**src/rtl/instr_sequencer_if.sv**
```systemverilog
// rtl/instr_sequencer_if.sv - program-memory and issue-side bus of the instruction sequencer
// master = sequencer side, slave = memory/downstream side
interface instr_sequencer_if #(
  parameter int WIDTH_OPCODE = 4,
  parameter int WIDTH_INSTR  = 16,
  parameter int WIDTH_ADDR   = 8
);
  logic                                mem_req;
  logic [WIDTH_ADDR-1:0]               mem_addr;
  logic [WIDTH_INSTR-1:0]              mem_data;
  logic                                mem_valid;
  logic [WIDTH_OPCODE-1:0]             opcode;
  logic [WIDTH_INSTR-WIDTH_OPCODE-1:0] operand;
  logic                                op_valid;
  logic                                stall;
  logic                                branch_en;
  logic [WIDTH_ADDR-1:0]               branch_target;

  modport master (
    output mem_req, mem_addr, opcode, operand, op_valid,
    input  mem_data, mem_valid, stall, branch_en, branch_target
  );

  modport slave (
    input  mem_req, mem_addr, opcode, operand, op_valid,
    output mem_data, mem_valid, stall, branch_en, branch_target
  );
endinterface

```
**src/rtl/instr_sequencer.sv**
```systemverilog
// rtl/instr_sequencer.sv - fetch/issue sequencer: IDLE, FETCH, WAIT, ISSUE, HALT
// Optional memory fetch timeout enabled by defining SEQ_FETCH_TIMEOUT_EN.
module instr_sequencer #(
  parameter int                      WIDTH_OPCODE = 4,
  parameter int                      WIDTH_INSTR  = 16,
  parameter int                      WIDTH_ADDR   = 8,
  parameter logic [WIDTH_OPCODE-1:0] HALT_OPCODE  = 4'hF
) (
  input  logic                  clk,
  input  logic                  reset,
  input  logic                  start,
  instr_sequencer_if.master     bus,
  output logic [WIDTH_ADDR-1:0] pc,
  output logic                  halted,
  output logic                  fetch_error
);

  typedef enum logic [2:0] {
    IDLE  = 3'd0,
    FETCH = 3'd1,
    WAIT  = 3'd2,
    ISSUE = 3'd3,
    HALT  = 3'd4
  } state_t;

  state_t                 state;
  state_t                 state_nxt;
  logic [WIDTH_INSTR-1:0] ir;
  logic                   issue_fire;
  logic                   is_halt_word;

  assign is_halt_word = (bus.mem_data[WIDTH_INSTR-1 -: WIDTH_OPCODE] == HALT_OPCODE);

`ifdef SEQ_FETCH_TIMEOUT_EN
  logic [3:0] wait_cnt;
  logic       timeout_hit;
  logic       fetch_error_q;
`endif

  always_comb begin
    state_nxt    = state;
    issue_fire   = 1'b0;
    bus.mem_req  = 1'b0;
    bus.op_valid = 1'b0;
    halted       = 1'b0;
`ifdef SEQ_FETCH_TIMEOUT_EN
    timeout_hit  = 1'b0;
`endif
    case (state)
      IDLE: begin
        if (start) state_nxt = FETCH;
      end
      FETCH: begin
        bus.mem_req = 1'b1;
        state_nxt   = WAIT;
      end
      WAIT: begin
        // A halt word is latched but routed straight to HALT so it never issues.
        if (bus.mem_valid) begin
          state_nxt = is_halt_word ? HALT : ISSUE;
        end
`ifdef SEQ_FETCH_TIMEOUT_EN
        else if (wait_cnt == 4'd14) begin
          state_nxt   = HALT;
          timeout_hit = 1'b1;
        end
`endif
      end
      ISSUE: begin
        bus.op_valid = 1'b1;
        if (!bus.stall) begin
          issue_fire = 1'b1;
          state_nxt  = FETCH;
        end
      end
      HALT: begin
        halted = 1'b1;
      end
      default: begin
        state_nxt = IDLE;
      end
    endcase
  end

  assign bus.mem_addr = pc;
  assign bus.opcode   = ir[WIDTH_INSTR-1 -: WIDTH_OPCODE];
  assign bus.operand  = ir[WIDTH_INSTR-WIDTH_OPCODE-1:0];

  always_ff @(posedge clk) begin
    if (reset) begin
      state <= IDLE;
      pc    <= '0;
      ir    <= '0;
    end else begin
      state <= state_nxt;
      if (issue_fire) begin
        pc <= bus.branch_en ? bus.branch_target : pc + WIDTH_ADDR'(1);
      end
      if (state == WAIT && bus.mem_valid) begin
        ir <= bus.mem_data;
      end
    end
  end

`ifdef SEQ_FETCH_TIMEOUT_EN
  // Counter is zeroed while in FETCH so it starts at 0 on the first WAIT cycle.
  always_ff @(posedge clk) begin
    if (reset) begin
      wait_cnt      <= 4'd0;
      fetch_error_q <= 1'b0;
    end else begin
      if (state == FETCH) begin
        wait_cnt <= 4'd0;
      end else if (state == WAIT && !bus.mem_valid) begin
        wait_cnt <= wait_cnt + 4'd1;
      end
      if (timeout_hit) begin
        fetch_error_q <= 1'b1;
      end
    end
  end

  assign fetch_error = fetch_error_q;
`else
  assign fetch_error = 1'b0;
`endif

endmodule

```
**src/flat_wrapper.sv**
```systemverilog
// flat-port wrapper written by rule: the top's interface ports become plain ports
module instr_sequencer_flat 
#(
  parameter int                      WIDTH_OPCODE = 4,
  parameter int                      WIDTH_INSTR  = 16,
  parameter int                      WIDTH_ADDR   = 8,
  parameter logic [WIDTH_OPCODE-1:0] HALT_OPCODE  = 4'hF
)
  (clk, reset, start, pc, halted, fetch_error, bus_mem_req, bus_mem_addr, bus_opcode, bus_operand, bus_op_valid, bus_mem_data, bus_mem_valid, bus_stall, bus_branch_en, bus_branch_target);
  instr_sequencer_if #(.WIDTH_OPCODE(WIDTH_OPCODE), .WIDTH_INSTR(WIDTH_INSTR), .WIDTH_ADDR(WIDTH_ADDR)) bus_i ();
  input  logic clk;
  input  logic reset;
  input  logic start;
  output logic [WIDTH_ADDR-1:0] pc;
  output logic halted;
  output logic fetch_error;
  output wire logic [$bits(bus_i.mem_req)-1:0] bus_mem_req;
  output wire logic [$bits(bus_i.mem_addr)-1:0] bus_mem_addr;
  output wire logic [$bits(bus_i.opcode)-1:0] bus_opcode;
  output wire logic [$bits(bus_i.operand)-1:0] bus_operand;
  output wire logic [$bits(bus_i.op_valid)-1:0] bus_op_valid;
  input wire logic [$bits(bus_i.mem_data)-1:0] bus_mem_data;
  input wire logic [$bits(bus_i.mem_valid)-1:0] bus_mem_valid;
  input wire logic [$bits(bus_i.stall)-1:0] bus_stall;
  input wire logic [$bits(bus_i.branch_en)-1:0] bus_branch_en;
  input wire logic [$bits(bus_i.branch_target)-1:0] bus_branch_target;
  assign bus_mem_req = bus_i.mem_req;
  assign bus_mem_addr = bus_i.mem_addr;
  assign bus_opcode = bus_i.opcode;
  assign bus_operand = bus_i.operand;
  assign bus_op_valid = bus_i.op_valid;
  assign bus_i.mem_data = bus_mem_data;
  assign bus_i.mem_valid = bus_mem_valid;
  assign bus_i.stall = bus_stall;
  assign bus_i.branch_en = bus_branch_en;
  assign bus_i.branch_target = bus_branch_target;
  instr_sequencer #(.WIDTH_OPCODE(WIDTH_OPCODE), .WIDTH_INSTR(WIDTH_INSTR), .WIDTH_ADDR(WIDTH_ADDR), .HALT_OPCODE(HALT_OPCODE)) u_core (.clk(clk), .reset(reset), .start(start), .bus(bus_i), .pc(pc), .halted(halted), .fetch_error(fetch_error));
endmodule
```
**config.mk**
```make
export PLATFORM = asap7
export DESIGN_NAME = instr_sequencer_flat
export DESIGN_NICKNAME = d
export VERILOG_FILES = /design/src/rtl/instr_sequencer_if.sv /design/src/rtl/instr_sequencer.sv /design/src/flat_wrapper.sv
export SDC_FILE = /design/constraint.sdc
export NUM_CORES = 1
export LEC_CHECK = 0
export BUFFER_PORTS_ARGS = -buffer_cell BUFx2_ASAP7_75t_R
export CAP_MARGIN = 25
export CORE_MARGIN = 2
export CORE_UTILIZATION = 30
export CORNER = TC
export DETAILED_ROUTE_END_ITERATION = 10
export PLACE_DENSITY = 0.64
export SLEW_MARGIN = 5
export SYNTH_ARGS = -nofsm -noshare
export SYNTH_HDL_FRONTEND = slang
export SYNTH_SLANG_ARGS = --single-unit
```
**constraint.sdc**
```tcl
# times in ps, capacitances in fF
create_clock -name clk -period 330 [get_ports clk]
set_input_delay 16.5 -clock clk [delete_from_list [all_inputs] [get_ports clk]]
set_output_delay 16.5 -clock clk [all_outputs]
set_load 5 [all_outputs]
```
[After elaboration in Yosys (flattened, before gate mapping)]
Cells that the tools add are included.
Cells by class
  equality and inequality tests: 8
  add/sub/neg operators: 1
  bitwise gates (word level): 1
  reduce and logical (&&, ||, !) cells: 3
  mux-type cells: 11
Operator list (number)
  one-hot mux 3 bit (5 select lines): 1
  two-way mux 3 bit: 4
  adder 8 x 1 -> 8 bit (second input constant): 1
  two-way mux 8 bit: 1
  equality test 3 x 2 -> 1 bit (second input constant): 2
  inequality test 2 bit (second input constant): 3
  two-way mux 1 bit: 5
  equality test 4 bit (second input constant): 1
  AND reduction 4 bit: 1
  equality test 3 x 1 -> 1 bit (second input constant): 1
  equality test 3 bit (second input constant): 1
  logical NOT 3 bit: 1
  logical AND 1 bit: 1
  inverter 1 bit: 1
Storage, ports and cells
  output and inout port bits: 36
  bits in registers: 27

[Depth between registers and ports, before layout]
Gate-level depths: netlist of the first run.
  word-level depth: 4
  gate-level depth with buffers: 5

[Least setup slack after synthesis of the first run]
No wires, ideal clock.
  kind: register to register
  start: reg u_core.state[0]
  end: reg u_core.ir[2]
  cell stages (with the launch flop): 6
  setup time: 20.1 ps
  arrival time: 227.3 ps
  path slack: 82.6 ps
  path buffers: 1
  cells stage by stage: DFFHQNx1 INVx1 OR4x1 BUFx2 NAND2x1 OA211x2
Between the ends
  cells in the longest elaborated chain, start to end: 2
Ends and longest elaborated chain
  start: declaration: line instr_sequencer.sv:26  | state_t state;
  start signal: assignment: line instr_sequencer.sv:95  | state <= state_nxt;
  equality test 3 x 2 -> 1 bit: line instr_sequencer.sv:99  | if (state == WAIT && bus.mem_valid) begin
  logical AND 1 bit: line instr_sequencer.sv:99
  end signal: assignment: line instr_sequencer.sv:100  | ir <= bus.mem_data;
  end: declaration: line instr_sequencer.sv:28  | logic [WIDTH_INSTR-1:0] ir;
Every way passes these cells.
A chain may end at the register's enable or synchronous reset.

[Worst setup path after layout of the first run]
  start: reg u_core.state[0]
  end: reg u_core.ir[10]
Same word-level chain as after synthesis.

==> results of run 1 <==
==> sequential cells by signal, indices dropped and copies added (netlist names) <==
| register | count |
|---|---|
| u_core.ir | 16 |
| u_core.state | 3 |
| u_core.bus.mem_addr | 8 |
==> power by group <==
part / switching (mW) / internal [mW] / leakage [nW]
Clock: 0.0278 / 0.0124 / 0.273
Combinational: 0.0301 / 0.0275 / 18.9
Sequential: 0.00576 / 0.106 / 5.96
==> Yosys cell counts <==
| cell type | count |
|---|---|
| AO21x1 | 7 |
| OA211x2 | 22 |
| AND4x1 | 2 |
| NAND2x1 | 17 |
| BUFx3 | 1 |
| NOR3x1 | 1 |
| INVx1 | 32 |
| AND2x2 | 4 |
| OR2x2 | 1 |
| OA21x2 | 11 |
| AOI21x1 | 2 |
| DFFHQNx1 | 27 |
| AND5x1 | 1 |
| NOR2x1 | 2 |
| AO22x1 | 1 |
| OA31x2 | 1 |
| AO32x1 | 2 |
| AOI211x1 | 1 |
| BUFx2 | 16 |
| OR4x1 | 6 |
| TIELOx1 | 1 |
| OR3x1 | 4 |
| OAI21x1 | 1 |
| AND3x1 | 7 |
| OR5x1 | 1 |
==> stage by stage <==
step,setup slack (ps),instance area [um^2]
CTS,62.8,27.2
finish,54.4,27.3
detailed placement,65.9,25.4
floorplan,82.6,20.3
global route,44.8,27.3
global placement,69.6,25.4
==> final cells by class <==
type / instances / area [um^2] / share of cell area [%]
Clock buffer: 4 / 0.292 / 1.07
Timing Repair Buffer: 86 / 6.28 / 23.0
Tie cell: 1 / 0.0437 / 0.160
Multi-Input combinational cell: 94 / 9.68 / 35.5
Inverter: 32 / 1.40 / 5.13
Sequential cell: 27 / 7.87 / 28.9
Tap cell: 58 / 1.69 / 6.20
==> worst min-delay path: stages <==
cell     delay, ps
BUFx2           15
NAND2x1         12
AOI21x1         10
OA21x2          23
==> layout by cell type (no fill, tap or decap) <==
cell type | netlist | routed
OR5x1 | 1 | 1
OA21x2 | 11 | 11
AND5x1 | 1 | 1
AO32x1 | 2 | 2
OA211x2 | 22 | 22
OR4x1 | 6 | 6
OAI21x1 | 1 | 1
NOR3x1 | 1 | 1
AOI21x1 | 2 | 2
NAND2x1 | 17 | 17
AND4x1 | 2 | 2
BUFx3 | 1 | 1
INVx1 | 32 | 32
OR2x2 | 1 | 1
TIELOx1 | 1 | 1
NOR2x1 | 2 | 2
BUFx2 | 16 | 89
AO22x1 | 1 | 1
OA31x2 | 1 | 1
AO21x1 | 7 | 7
OR3x1 | 4 | 4
DFFHQNx1 | 27 | 27
AOI211x1 | 1 | 1
AND2x2 | 4 | 4
AND3x1 | 7 | 7
==> worst min-delay path by stage <==
stage	slack, ps	startpoint	cells after the start	endpoint
after floorplan	27	reset	2	u_core.bus.mem_addr[5]$_SDFFE_PP0P_
after global placement	46	reset	3	u_core.bus.mem_addr[5]$_SDFFE_PP0P_
after detailed placement	45	reset	3	u_core.bus.mem_addr[5]$_SDFFE_PP0P_
after CTS	0.3	bus_branch_target[5]	3	u_core.bus.mem_addr[5]$_SDFFE_PP0P_
after global routing	4	bus_mem_data[10]	3	u_core.ir[10]$_SDFFE_PP0P_
final	5	bus_branch_target[6]	4	u_core.bus.mem_addr[6]$_SDFFE_PP0P_
==> cells by family (layout without fill, tap and decap cells) <==
family | after synthesis | in the layout | share of synthesized area (%)
compound gates | 48 | 48 | 26.7
other cells | 1 | 1 | 0.216
buf+inv | 49 | 122 | 13.1
simple gates | 46 | 46 | 21.1
flops | 27 | 27 | 38.9
==> repair_timing <==
action,4_1_cts,5_1_grt
resized for setup,0,0
hold endpoints to repair,19,1
hold buffers,20,1
==> metal layers <==
layer / vias up / track usage [%] / share of wire (%)
M7: - / 0 / 0
M6: 0 / 0 / 0
M5: 0 / 1.64 / 5.9
M4: 31 / 2.44 / 12
M3: 98 / 7.38 / 43
M2: 869 / 8.52 / 39
M1: 718 / - / -
==> reports/results.ini, run 1 <==
[grt]
grt.total_usage_pct = 4.07
gr-total-overflow = 0
grt_max_degree = 33
grt_pass1_wl_um = 806
first_global_vias = 1665

[critical_path]
crit_type = reg -> reg
worst-path-buf-inv = 2
cp_cell_sequence = INVx1, OR4x1, BUFx3, NAND2x1, OA211x2
endpoint = u_core.ir[10]$_SDFFE_PP0P_
critPathLaunch = u_core.state[0]$_SDFFE_PP0P_
cp.depth = 5
required_ps = 368
r2r_cells = 5
timing.rr.start = u_core.state[0]$_SDFFE_PP0P_
endpoint_kind = flop
r2r-end = u_core.ir[10]$_SDFFE_PP0P_
rrSetupSlack_ps = 54
cpMaxStageDelayCell = DFFHQNx1
critPathMaxStageDelay_ps = 79
crit_path_start_kind = flop
path_max_fanout = 32
cp_top_family = flip-flops
worstPathArrival_ps = 314

[timing]
drv_slew = 0
worst_pin_slew_ps = 152
holdWs_ps = 5.31
rsz0062_at_grt = no
tns_ps = 0
finalCritPeriodShare_pct = 83.5
slew_headroom_pct = 52.4
finalCriticalPeriod_ps = 276
setup_viol_count_final = 0
final-hold-violation-count = 0
fmax_ghz = 3.63
fin_skew_ps = 5.08

[yosys]
syn_area_per_cell_um2 = 0.118
yosysTopAreaCellShare_pct = 38.9
synth_seq_cells = 27
synth_cells = 171
syn-num-nets = 201
ys_types = 25
yosysTopAreaCell = DFFHQNx1
netlist_top_cells_area = DFFHQNx1, OA211x2, NAND2x1
synth_area_um2 = 20.3
yosysWarnings = 1
yosysSeqAreaShare_pct = 38.9

[floorplan]
io_pins = 66
rows = 29
dieWidth_um = 12.2
die-area_um2 = 149
start_util_pct = 31.7
die_y_um = 12.2
core_um2 = 63.8

[cells_and_area]
layout.nets = 275
n_antenna_cell = 0
finalNonFillerCells = 302
area_growth_pct = 34.6
nFillCells = 340
layout-drive-gt1-share_pct = 52.9
postLayoutCoreUtil_pct = 42.7

[clock_tree]
clkSlewWorstSetupHoldPaths_ps = 45
clock-sinks = 27
postCtsSetupBuffers = 0
clockRootBuffer = BUFx2
cts-buffers-inserted = 3
cts_max_path_buffers = 2
h-tree-depth = 1
clock_latency_ps = 50
cts_tree = done

[job]
maxCapViolCount = 0

[route]
route.m4.wl_um = 59
drt_iter0_drc = 33
wl_um = 512
drc = 0
wl_per_cell_um = 1.70
postRouteAntennaNets = 0
wl_m2_um = 201
detailroute.via_count = 1716
route.m3.wl_um = 220
drt_first_pass_iters = 3
viasPerCell = 5.68

[placement]
place_congestion = 0.544
dp_cells = 277
port_buffers = 64
dpl.hpwl_um = 398

[pwr]
p_total_mw = 0.210
p_leak_nw = 25.1
ir_worst_vdd_uv = 1850
power.density_nw_per_um2 = 7700

[status]
status = finished, final reports clean

[hold_path]
worstHoldPathType = in -> reg

No activity file was read; power rests on OpenSTA's default activity.
==> run 2, diff against run 1 <==
Clock period 330 ps to 280 ps, I/O delays scaled along.
==> run 2 against run 1 <==
Sequential power increased by 17%; critical endpoint is now u_core.bus.mem_addr[7]$_SDFFE_PP0P_; final area increased by 6.4%; register-to-register slack got worse by 23 ps; combinational power increased by 28%; via count increased by 5.9%; highest routed layer unchanged; non-clock buffer count increased by 18; worst hold slack got worse by 2.1 ps; clock-buffer cell count unchanged.
==> reports/results.ini, run 2 (synthesis gave the netlist of run 1 again) <==
[status]
status = finished, final reports clean

[placement]
port_buffers = 64  ; unchanged
place_ws_ps = 37.9  ; -28.0 ps
place_congestion = 0.523  ; -3.9%
postPlaceCellArea_um2 = 25.9  ; +1.7%
dp_cells = 282  ; +1.8%
dpl.hpwl_um = 413  ; +3.8%

[cells_and_area]
largest-register = u_core.ir
postLayoutCoreUtil_pct = 45.4  ; +2.7 points
nFillCells = 365  ; +7.4%
final_common_cell = BUFx2
multi_input_area_um2 = 9.68  ; unchanged
n_antenna_cell = 0  ; unchanged
layout.nets = 293  ; +6.5%
area_growth_pct = 43.3
layout-drive-gt1-share_pct = 56.1  ; +3.2 points
post-route-cell-area_um2 = 29.0  ; +6.4%
largest_reg_flops = 16  ; unchanged
finalNonFillerCells = 320  ; +6.0%
final_cell_mix = BUFx2, INVx1, DFFHQNx1
seq_area_um2 = 7.87  ; unchanged

[pwr]
clock_power_share_pct = 29.1  ; +9.9 points
p_leak_nw = 27.6  ; +9.8%
comb_power_share_pct = 25.6  ; -1.9 points
netSwitchingFraction_pct = 28.1  ; -2.3 points
power.density_nw_per_um2 = 9950  ; +29%
seq_power_share_pct = 45.4  ; -8.0 points
power.internal_mw = 0.208  ; +42%
p_sw_mw = 0.0810  ; +27%
p_total_mw = 0.289  ; +37%
ir_worst_vdd_uv = 2760  ; +49%

[grt]
first_global_vias = 1755  ; +5.4%
grt_max_degree = 33  ; unchanged
gr-total-overflow = 0  ; unchanged
grt.total_usage_pct = 4.37  ; +0.30 points
grt_pass1_wl_um = 857  ; +6.3%

[floorplan]
dieWidth_um = 12.2  ; unchanged
die-area_um2 = 149  ; unchanged
die_y_um = 12.2  ; unchanged
core_um2 = 63.8  ; unchanged
io_pins = 66  ; unchanged
start_util_pct = 31.7  ; unchanged
rows = 29  ; unchanged

[route]
detailroute.via_count = 1817  ; +5.9%
wl_um = 537  ; +4.9%
wl_m2_um = 204  ; +1.5%
wl_per_cell_um = 1.68  ; -1.0%
drt_first_pass_iters = 2  ; -1
viasPerCell = 5.68  ; about the same
drc = 0  ; unchanged
drt_iter0_drc = 46  ; +39%
route.m3.wl_um = 231  ; +5.0%
postRouteAntennaNets = 0  ; unchanged
route.m4.wl_um = 71  ; +20%
top_layer = M5

[clock_tree]
cts_resized = 0  ; unchanged
h-tree-depth = 1  ; unchanged
postCtsSetupBuffers = 0  ; unchanged
clockRootBuffer = BUFx2
clkSlewWorstSetupHoldPaths_ps = 52  ; +7 ps
cts_max_path_buffers = 2  ; unchanged
cts_tree = done
clock_latency_ps = 54  ; +3 ps
cts_hold_buffers = 33  ; +65%
clock-sinks = 27  ; unchanged
cts-buffers-inserted = 3  ; unchanged

[critical_path]
worstPathArrival_ps = 304  ; -10 ps
endpoint_kind = flop
cpMaxStageDelayCell = DFFHQNx1
r2r_cells = 4  ; -1
crit_type = reg -> reg
cp.depth = 4  ; -1
cp_cell_sequence = OR5x1, OR3x1, OR4x1, OA211x2
required_ps = 335  ; -33 ps
crit_path_start_kind = flop
rrSetupSlack_ps = 31  ; -23 ps
worst-path-buf-inv = 0  ; -2
critPathMaxStageDelay_ps = 76  ; -2 ps
cp_top_family = simple AND/OR/NAND/NOR gates
path_max_fanout = 6  ; -81%

[timing]
slew_headroom_pct = 64.9  ; +13 points
setup_ws_ps = 31.2  ; -23.2 ps
fmax_ghz = 4.02  ; +11%
rsz0062_at_grt = no
final-hold-violation-count = 0  ; unchanged
finalCritPeriodShare_pct = 88.9  ; +5.4 points
tns_ps = 0  ; unchanged
setup_viol_count_final = 0  ; unchanged
holdWs_ps = 3.26  ; -2.06 ps
drv_slew = 0  ; unchanged
worst_pin_slew_ps = 112  ; -40.1 ps
finalCriticalPeriod_ps = 249  ; -26.8 ps
fin_skew_ps = 6.42  ; +1.34 ps

[hold_path]
holdPathStages = 3  ; -1
worstHoldPathType = in -> reg

[job]
maxCapViolCount = 0  ; unchanged

==> run 2: cell count changes in the layout (fill, tap and decap cells not counted) <==
cell,delta
BUFx3,+5
BUFx24,+1
BUFx2,+12
==> run 2: cell type report <==
cell class	instances	share of cell area, %
well taps	58	5.83
repair buffers	104	26.4
flip-flops and latches	27	27.1
tie cells	1	0.151
inverters	32	4.82
multi-input cells	94	33.4
clock buffers	4	2.26
==> run 2: power by group through the flow <==
stage               clock network, mW  logic, mW  registers (mW)
CTS                            0.0853     0.0739           0.131
global placement                    0     0.0657           0.137
finish                         0.0839     0.0738           0.131
global route                   0.0878     0.0776           0.132
floorplan                           0     0.0466           0.137
detailed placement                  0     0.0661           0.136
==> run 2: worst register-to-register path, stage by stage, from the launching register on <==
cell      delay, ps
DFFHQNx1         76
OR5x1            63
OR3x1            38
OR4x1            37
OA211x2          35
==> run 2: per-layer routing <==
| metal | vias up | GRT usage [%] |
|---|---|---|
| M2 | 920 | 8.92 |
| M6 | 0 | 0 |
| M3 | 110 | 8.01 |
| M7 | - | 0 |
| M1 | 754 | - |
| M4 | 33 | 2.84 |
| M5 | 0 | 1.69 |
==> run 2: final timing paths <==
kind / startpoint / endpoint
worst max-delay path: u_core.bus.mem_addr[1]$_SDFFE_PP0P_ / u_core.bus.mem_addr[7]$_SDFFE_PP0P_
worst max register to register: u_core.bus.mem_addr[1]$_SDFFE_PP0P_ / u_core.bus.mem_addr[7]$_SDFFE_PP0P_
worst min-delay path: bus_mem_data[13] / u_core.ir[13]$_SDFFE_PP0P_
worst min register to register: u_core.bus.mem_addr[4]$_SDFFE_PP0P_ / u_core.bus.mem_addr[4]$_SDFFE_PP0P_
==> run 3, diff against run 2 <==
Settings changed: CORE_MARGIN 2 to not set.
==> run 3 against run 2 <==
Flip-flop and latch count unchanged; final area decreased by 0.15%; worst hold slack got worse by 0.24 ps; critical path depth unchanged; non-clock buffer count increased by 3; largest cell class unchanged; register-to-register slack about the same; fmax increased by 0.49%; sequential share of layout area about the same; final cell count increased by 1.6%.
==> reports/results.ini, run 3 (synthesis gave the netlist of run 1 again) <==
[status]
status = finished, final reports clean

[timing]
slew_headroom_pct = 67.3  ; +2.4 points
finalCritPeriodShare_pct = 88.4  ; -0.43 points
tns_ps = 0  ; unchanged
setup_ws_ps = 32.4  ; +1.21 ps
fin_skew_ps = 6.74  ; +0.322 ps
fmax_ghz = 4.04  ; +0.49%
worst_pin_slew_ps = 105  ; -7.57 ps
finalCriticalPeriod_ps = 248  ; -1.21 ps
drv_slew = 0  ; unchanged
rsz0062_at_grt = no
final-hold-violation-count = 0  ; unchanged
setup_viol_count_final = 0  ; unchanged

[clock_tree]
postCtsSetupBuffers = 0  ; unchanged
h-tree-depth = 1  ; unchanged
cts_tree = done
cts_resized = 0  ; unchanged
clock-sinks = 27  ; unchanged
clockRootBuffer = BUFx2
cts-buffers-inserted = 3  ; unchanged
cts_max_path_buffers = 2  ; unchanged
clkSlewWorstSetupHoldPaths_ps = 55  ; +3 ps
clock_latency_ps = 55  ; about the same

[critical_path]
cp_top_family = simple AND/OR/NAND/NOR gates
worst-path-buf-inv = 0  ; unchanged
cp_cell_sequence = OR5x1, OR3x1, OR4x1, OA211x2
required_ps = 336  ; about the same
endpoint_kind = flop
worstPathArrival_ps = 304  ; about the same
crit_path_start_kind = flop
critPathMaxStageDelay_ps = 77  ; about the same
path_max_fanout = 6  ; unchanged
cpMaxStageDelayCell = DFFHQNx1
crit_type = reg -> reg

[pwr]
power.density_nw_per_um2 = 8960  ; -9.9%
ir_worst_vdd_uv = 2030  ; -26%
p_leak_nw = 27.2  ; -1.5%

[hold_path]
worstHoldPathType = in -> reg

[grt]
first_global_vias = 1835  ; +4.6%
grt_max_degree = 33  ; unchanged
grt_pass1_wl_um = 757  ; -12%
grt.total_usage_pct = 5.58  ; +1.2 points
gr-total-overflow = 0  ; unchanged

[cells_and_area]
layout.nets = 296  ; +1.0%
final_cell_mix = BUFx2, INVx1, DFFHQNx1
final_common_cell = BUFx2
nFillCells = 362  ; -0.82%
n_antenna_cell = 0  ; unchanged
layout-drive-gt1-share_pct = 56.6  ; +0.50 points
area_growth_pct = 43.1
largest_reg_flops = 16  ; unchanged
largest-register = u_core.ir

[placement]
place_ws_ps = 37.4  ; -0.507 ps
port_buffers = 64  ; unchanged
dpl.hpwl_um = 335  ; -19%
place_congestion = 0.515  ; -1.4%

[floorplan]
core_um2 = 66.0  ; +3.4%
die-area_um2 = 104  ; -30%
rows = 30  ; +3.4%
dieWidth_um = 10.2  ; -16%
io_pins = 66  ; unchanged
die_y_um = 10.2  ; -16%
start_util_pct = 30.7  ; -1.1 points

[route]
drt_iter0_drc = 58  ; +26%
wl_per_cell_um = 1.45  ; -13%
postRouteAntennaNets = 0  ; unchanged
drc = 0  ; unchanged
drt_first_pass_iters = 3  ; +1
wl_um = 472  ; -12%
detailroute.via_count = 1810  ; -0.39%
viasPerCell = 5.57  ; -1.9%

[job]
maxCapViolCount = 0  ; unchanged

-- run 3: cell count changes in the layout (fill, tap and decap cells not counted) --
cell    before  now
BUFx2      101  104
BUFx24       1    0
INVx6        0    1
-- run 3: path summary, 6_finish.rpt --
kind                                  startpoint                                  end  slack [ps]  cells after the start
max          u_core.bus.mem_addr[1]$_SDFFE_PP0P_  u_core.bus.mem_addr[7]$_SDFFE_PP0P_          32                      4
min                                bus_mem_valid         u_core.state[2]$_SDFFE_PP0P_           3                      3
max reg2reg  u_core.bus.mem_addr[1]$_SDFFE_PP0P_  u_core.bus.mem_addr[7]$_SDFFE_PP0P_          32                      4
min reg2reg  u_core.bus.mem_addr[4]$_SDFFE_PP0P_  u_core.bus.mem_addr[4]$_SDFFE_PP0P_          81                      2
-- run 3: metal layers --
layer | vias to the layer above | track usage, % | share of wire [%] | wire (um)
M1 | 760 | - | - | -
M2 | 903 | 11.6 | 38 | 180
M3 | 114 | 11.1 | 46 | 216
M4 | 33 | 2.60 | 11 | 50
M5 | 0 | 1.96 | 5.1 | 24
M6 | 0 | 0 | 0 | 0
M7 | - | 0 | 0 | 0
-- run 3: report_power, final --
group	switching (mW)	internal, mW
sequential	0.00603	0.125
combinational	0.0376	0.0371
clock	0.0397	0.0139
total	0.0833	0.176
-- run 3: final cells by class --
cell class | count | area (um^2) | area share, %
Inverter | 32 | 1.40 | 4.83
Tie cell | 1 | 0.0437 | 0.151
Clock buffer | 3 | 0.219 | 0.755
Sequential cell | 27 | 7.87 | 27.2
Multi-Input combinational cell | 94 | 9.68 | 33.4
Tap cell | 60 | 1.75 | 6.04
Timing Repair Buffer | 107 | 7.89 | 27.2
Clock inverter | 1 | 0.117 | 0.403
-- run 3: repair_timing --
action,CTS,global route
endpoints found under the setup margin,0,0
hold buffers,35,2
endpoints found under the hold margin,20,2
-- run 3: worst register-to-register path: stages (launching register included) --
cell,delay [ps]
DFFHQNx1,77
OR5x1,63
OR3x1,37
OR4x1,37
OA211x2,36
-- run 3: metrics by stage --
stage	power, mW	hold WS, ps	std cells	util [%]	cell area, um^2
2_1_floorplan	0.183	24.1	171	-	20.3
3_3_place_gp	0.203	43.8	284	39.3	25.9
3_5_place_dp	0.203	43.5	284	39.3	25.9
4_1_cts	0.261	0.617	323	43.6	28.8
5_1_grt	0.268	0.891	325	43.9	29.0
6_report	0.260	3.01	325	43.9	29.0
